`src/rtl/reg_file_writeback_stage.sv`:
```
// Write-back stage feeding the register file write port: result FIFO,
// registered write port and per-register pending-write scoreboard.
module reg_file_writeback_stage #(
    parameter int unsigned DATA_WIDTH     = 32,
    parameter int unsigned SEL_WIDTH      = 4,
    parameter int unsigned NUM_REGS       = 2**SEL_WIDTH,
    parameter int unsigned FIFO_DEPTH     = 2,
    parameter int unsigned PEND_CNT_WIDTH = 2
) (
    input  logic                            clk,
    input  logic                            rst_n,
    input  logic                            issue_valid,
    input  logic [SEL_WIDTH-1:0]            issue_sel,
    output logic                            issue_stall,
    input  logic [SEL_WIDTH-1:0]            query_sel_ra,
    input  logic [SEL_WIDTH-1:0]            query_sel_rb,
    input  logic [SEL_WIDTH-1:0]            query_sel_rc,
    output logic                            query_busy_ra,
    output logic                            query_busy_rb,
    output logic                            query_busy_rc,
    input  logic                            res_valid,
    output logic                            res_ready,
    input  logic [SEL_WIDTH-1:0]            res_sel,
    input  logic [DATA_WIDTH-1:0]           res_data,
    input  logic                            wb_hold,
    output logic                            rf_write_en,
    output logic [SEL_WIDTH-1:0]            rf_write_sel,
    output logic [DATA_WIDTH-1:0]           rf_write_data,
    output logic [$clog2(FIFO_DEPTH):0]     fifo_count,
    output logic                            err_underflow
);
    localparam int unsigned PTR_WIDTH   = (FIFO_DEPTH > 1) ? $clog2(FIFO_DEPTH) : 1;
    localparam int unsigned COUNT_WIDTH = $clog2(FIFO_DEPTH) + 1;
    localparam logic [PEND_CNT_WIDTH-1:0] PEND_MAX = '1;

    typedef struct packed {
        logic [SEL_WIDTH-1:0]  sel;
        logic [DATA_WIDTH-1:0] data;
    } wb_entry_t;

    wb_entry_t                 fifo_mem [FIFO_DEPTH];
    wb_entry_t                 head_c;
    logic [PTR_WIDTH-1:0]      wr_ptr;
    logic [PTR_WIDTH-1:0]      rd_ptr;
    logic                      push_c;
    logic                      pop_c;
    logic                      issue_inc_c;
    logic                      underflow_c;
    logic [NUM_REGS-1:0]       inc_vec_c;
    logic [NUM_REGS-1:0]       dec_vec_c;
    logic [PEND_CNT_WIDTH-1:0] pend_cnt [NUM_REGS];

    // Handshake and pop decisions depend only on registered count
    always_comb begin
        res_ready = rst_n && (fifo_count < COUNT_WIDTH'(FIFO_DEPTH));
        push_c    = res_valid && res_ready;
        pop_c     = (fifo_count != '0) && !wb_hold;
        head_c    = fifo_mem[rd_ptr];
    end

    always_ff @(posedge clk) begin
        if (push_c) begin
            fifo_mem[wr_ptr] <= '{sel: res_sel, data: res_data};
        end
    end

    always_ff @(posedge clk or negedge rst_n) begin
        if (!rst_n) begin
            wr_ptr     <= '0;
            rd_ptr     <= '0;
            fifo_count <= '0;
        end else begin
            if (push_c) begin
                wr_ptr <= wr_ptr + PTR_WIDTH'(1);
            end
            if (pop_c) begin
                rd_ptr <= rd_ptr + PTR_WIDTH'(1);
            end
            fifo_count <= fifo_count + COUNT_WIDTH'(push_c) - COUNT_WIDTH'(pop_c);
        end
    end

    // Writes to the zero register are popped but never reach the register file
    always_ff @(posedge clk or negedge rst_n) begin
        if (!rst_n) begin
            rf_write_en   <= 1'b0;
            rf_write_sel  <= '0;
            rf_write_data <= '0;
        end else begin
            rf_write_en <= pop_c && (head_c.sel != '0);
            if (pop_c) begin
                rf_write_sel  <= head_c.sel;
                rf_write_data <= head_c.data;
            end
        end
    end

    // A retiring write frees a slot in the same cycle, so a saturated issue may proceed
    always_comb begin
        issue_stall = issue_valid && (issue_sel != '0) && (pend_cnt[issue_sel] == PEND_MAX)
                      && !(rf_write_en && (rf_write_sel == issue_sel));
        issue_inc_c = issue_valid && !issue_stall && (issue_sel != '0);
        underflow_c = rf_write_en && (pend_cnt[rf_write_sel] == '0);
        inc_vec_c   = '0;
        dec_vec_c   = '0;
        if (issue_inc_c) begin
            inc_vec_c[issue_sel] = 1'b1;
        end
        if (rf_write_en) begin
            dec_vec_c[rf_write_sel] = 1'b1;
        end
        query_busy_ra = (query_sel_ra != '0) && (pend_cnt[query_sel_ra] != '0);
        query_busy_rb = (query_sel_rb != '0) && (pend_cnt[query_sel_rb] != '0);
        query_busy_rc = (query_sel_rc != '0) && (pend_cnt[query_sel_rc] != '0);
    end

    always_ff @(posedge clk or negedge rst_n) begin
        if (!rst_n) begin
            for (int r = 0; r < NUM_REGS; r++) begin
                pend_cnt[r] <= '0;
            end
            err_underflow <= 1'b0;
        end else begin
            for (int r = 0; r < NUM_REGS; r++) begin
                if (inc_vec_c[r] && !dec_vec_c[r]) begin
                    pend_cnt[r] <= pend_cnt[r] + PEND_CNT_WIDTH'(1);
                end else if (dec_vec_c[r] && !inc_vec_c[r] && (pend_cnt[r] != '0)) begin
                    pend_cnt[r] <= pend_cnt[r] - PEND_CNT_WIDTH'(1);
                end
            end
            if (underflow_c) begin
                err_underflow <= 1'b1;
            end
        end
    end

endmodule

```
`config.mk`:
```
export PLATFORM = asap7
export DESIGN_NAME = reg_file_writeback_stage
export DESIGN_NICKNAME = d
export VERILOG_FILES = /design/src/rtl/reg_file_writeback_stage.sv
export SDC_FILE = /design/constraint.sdc
export NUM_CORES = 1
export LEC_CHECK = 0
export BUFFER_PORTS_ARGS = -buffer_cell BUFx2_ASAP7_75t_R
export CAP_MARGIN = 20
export CORE_AREA = 1 1 13.7 18.9
export CORNER = BC
export CTS_CLUSTER_SIZE = 28
export DETAILED_ROUTE_END_ITERATION = 10
export DIE_AREA = 0 0 14.7 19.9
export GPL_TIMING_DRIVEN = 0
export PLACE_DENSITY = 0.76
export SLEW_MARGIN = 15
export SYNTH_ARGS = -nofsm -noshare
export SYNTH_HDL_FRONTEND = slang
export SYNTH_SLANG_ARGS = --single-unit
```
`constraint.sdc`:
```
# times in ps, capacitances in fF
create_clock -name clk -period 480 [get_ports clk]
set_clock_uncertainty 20 [all_clocks]
set_input_delay 48 -clock clk [delete_from_list [all_inputs] [get_ports clk]]
set_output_delay 48 -clock clk [all_outputs]
set_load 1 [all_outputs]
```
==> flow_summary_export.csv <==
group,metric,value,unit
status,status,"finished clean",
die,initial_core_util,53.8,%
timing,hold_viol,0,
yosys,syn_area,121,sq um
timing,final.period_utilization,71.5,%
yosys,ys_seq_area_share,40.5,%
layout,layout-area-overhead-vs-synth,22.1,%
timing,finalSetupTns,0,ps
flow_run,drv_cap,0,
worst_hold_path,hold_depth,4,
layout,drive_gt1_share,34.7,%
die,std_cell_rows,66,
clock_tree,clk_pin_slew,13,ps
yosys,synth_top_area_cell,"DFFASRHQNx1",
yosys,synth.top_cell.area_share,23.1,%
grt,overflow,0,
grt,grt_pass1_vias,8922,
detailed_routing,firstDrtPassIters,4,
placement,portBuffers,96,
yosys,syn_inst,974,
yosys,ys_ff_latch,146,
layout,nFillCells,1156,
timing,setup_viol,0,
clock_tree,cts_tree,"done",
detailed_routing,drt-initial-drc-count,332,
timing,fmax,2.91,GHz
die,dieArea,293,sq um
grt,grt_pass1_wl,4.24,mm
pwr,powerDensity,17600,mW/mm^2
yosys,synth_warnings,1,
detailed_routing,detail_route.wl_per_cell,1.96,um
critical_path,crit_fanout,10,
detailed_routing,routed_wl,2.74,mm
timing,worst-slew-pin-transition,65.5,ps
grt,grt_max_degree,38,
grt,grtUsageTotal,11.5,%
critical_path,crit_type,"flop to output port",
clock_tree,insertion_delay,64,ps
layout,nNetsFinal,1308,
worst_hold_path,hold_path_class,"input port to flop",
detailed_routing,ant_nets,0,
yosys,synth_ff_type,"DFFASRHQNx1",
detailed_routing,via_per_inst,6.93,
detailed_routing,drc,0,
die,ios,102,
pwr,vdd_drop_max,4.63,mV
yosys,synth.most_common_cell,"AO21x1",
critical_path,ff2ff_path_depth,10,
timing,finalMaxSlewViolations,0,
die,dieWidth,14.7,um
clock_tree,cts.repair.resized,0,
yosys,synth_cell_types,35,
timing,fin_worst_hold_slack,2.71,ps
yosys,synthTopCellsByCount,"AO21x1, INVx1, NAND2x1",
clock_tree,holdBufCountCts,78,
detailed_routing,num_vias,9671,
die,core_area,225,sq um
critical_path,required,412,ps
pwr,p_leak,83.4,nW
clock_tree,cts_buffers,17,
placement,gp_congestion,0.591,
clock_tree,clock-sinks,146,
clock_tree,cts_root_buf,"BUFx4",
timing,slew-limit-headroom,79.5,%
yosys,async_reset_ff_share,50.7,%
yosys,synth.avg_cell_area,0.124,sq um
timing,period_minus_slack,343,ps
critical_path,start_kind,"flop",
critical_path,cp.arrival,275,ps
clock_tree,ctsLongestPathBuffers,2,
die,die_y,19.9,um
clock_tree,cts_setup_buffers,0,
clock_tree,h-tree-depth,4,
yosys,synthTopCellsByArea,"DFFASRHQNx1, DFFHQNx1, AO21x1, OA211x2, NAND2x1",
critical_path,endpoint_kind,"output port",
placement,hpwl,2.05,mm
timing,rsz0062_at_grt,"no",
layout,antenna_cells,0,
report_power, final:
group / internal (W) / switching, W / total, W
logic: 0.000595 / 0.000567 / 0.00116
clock network: 0.000292 / 0.000196 / 0.000488
registers: 0.000797 / 0.000163 / 0.000960
area by class of cell:
| type | count | area (sq um) | area share, % |
|---|---|---|---|
| Timing Repair Buffer | 185 | 14.0 | 9.44 |
| Sequential cell | 146 | 49.0 | 33.1 |
| Buffer | 62 | 5.07 | 3.43 |
| Tap cell | 132 | 3.85 | 2.60 |
| Clock buffer | 24 | 4.86 | 3.28 |
| Tie cell | 74 | 3.24 | 2.19 |
| Inverter | 139 | 6.11 | 4.13 |
| Multi-Input combinational cell | 626 | 61.0 | 41.2 |
| Clock inverter | 8 | 0.933 | 0.630 |
kinds of logic (layout without fill, tap and decap cells):
family / Yosys count / in the layout / share of synthesized area (%)
simple gates: 339 / 339 / 25.2
compound gates: 279 / 279 / 24.0
buf+inv: 201 / 418 / 9.22
flops: 146 / 146 / 40.5
xor+xnor: 8 / 8 / 1.06
other cells: 1 / 74 / 0.0361
path summary, 6_finish.rpt:
path / slack, ps / end / start
max in group asynchronous: 376 / rf_write_data[7]$_DFFE_PN0P_ / rst_n
worst max-delay path: 137 / issue_stall / pend_cnt[13]$_DFFE_PN0P_
worst min register to register: 23 / pend_cnt[31]$_DFFE_PN0P_ / pend_cnt[31]$_DFFE_PN0P_
worst min-delay path: 3 / fifo_mem[1][3]$_DFFE_PP_ / res_data[3]
min in group asynchronous: 9 / pend_cnt[8]$_DFFE_PN0P_ / rst_n
worst max register to register: 192 / pend_cnt[16]$_DFFE_PN0P_ / rf_write_sel[0]$_DFFE_PN0P_
layout by cell type (no fill, tap or decap), types with 5 or more instances in the layout:
| master | n |
|---|---|
| OA211x2 | 82 |
| AO21x1 | 142 |
| AO32x1 | 6 |
| BUFx10 | 16 |
| OA21x2 | 14 |
| DFFHQNx1 | 72 |
| OA22x2 | 7 |
| XNOR2x2 | 8 |
| AND4x1 | 21 |
| OR3x1 | 32 |
| AOI21x1 | 7 |
| BUFx2 | 237 |
| NOR2x1 | 88 |
| AND3x1 | 39 |
| BUFx3 | 5 |
| TIEHIx1 | 74 |
| AOI211x1 | 5 |
| INVx1 | 137 |
| OR2x2 | 10 |
| OR4x1 | 7 |
| AOI22x1 | 6 |
| NAND2x1 | 97 |
| DFFASRHQNx1 | 74 |
| AND2x2 | 30 |
| AND5x1 | 12 |
flip-flops by register name (all words and copies together) (netlist names):
signal         flops
err_underflow      1
fifo_count         2
fifo_mem          72
pend_cnt          32
rd_ptr             1
rf_write_data     32
rf_write_en        1
rf_write_sel       4
wr_ptr             1
per-stage QoR:
stage | worst slack, ps | instance area (sq um) | cells | power [W] | utilization (%)
2_1_floorplan | 213 | 124 | 1047 | 0.00190 | -
3_3_place_gp | 123 | 135 | 1275 | 0.00210 | 60.1
3_5_place_dp | 164 | 136 | 1277 | 0.00211 | 60.4
4_1_cts | 139 | 147 | 1387 | 0.00260 | 65.5
5_1_grt | 128 | 148 | 1396 | 0.00269 | 65.7
6_report | 137 | 148 | 1396 | 0.00261 | 65.7
layer usage:
metal / vias to the layer above / global-route usage [%] / routed length [um]
M7: - / 0.155 / 4
M6: 2 / 0 / 0
M5: 2 / 3.29 / 87
M4: 96 / 3.19 / 227
M3: 516 / 27.5 / 1560
M2: 5268 / 20.8 / 863
M1: 3787 / - / -
critical path, cell delays in order, from the launching register on:
cell and delay [ps]:
DFFASRHQNx1 54, INVx1 23, OA211x2 25, OA33x2 18
AND4x1 23, BUFx6f 17, NAND2x2 9, INVx2 18
BUFx2 20
(Power assumes the default switching activity.)
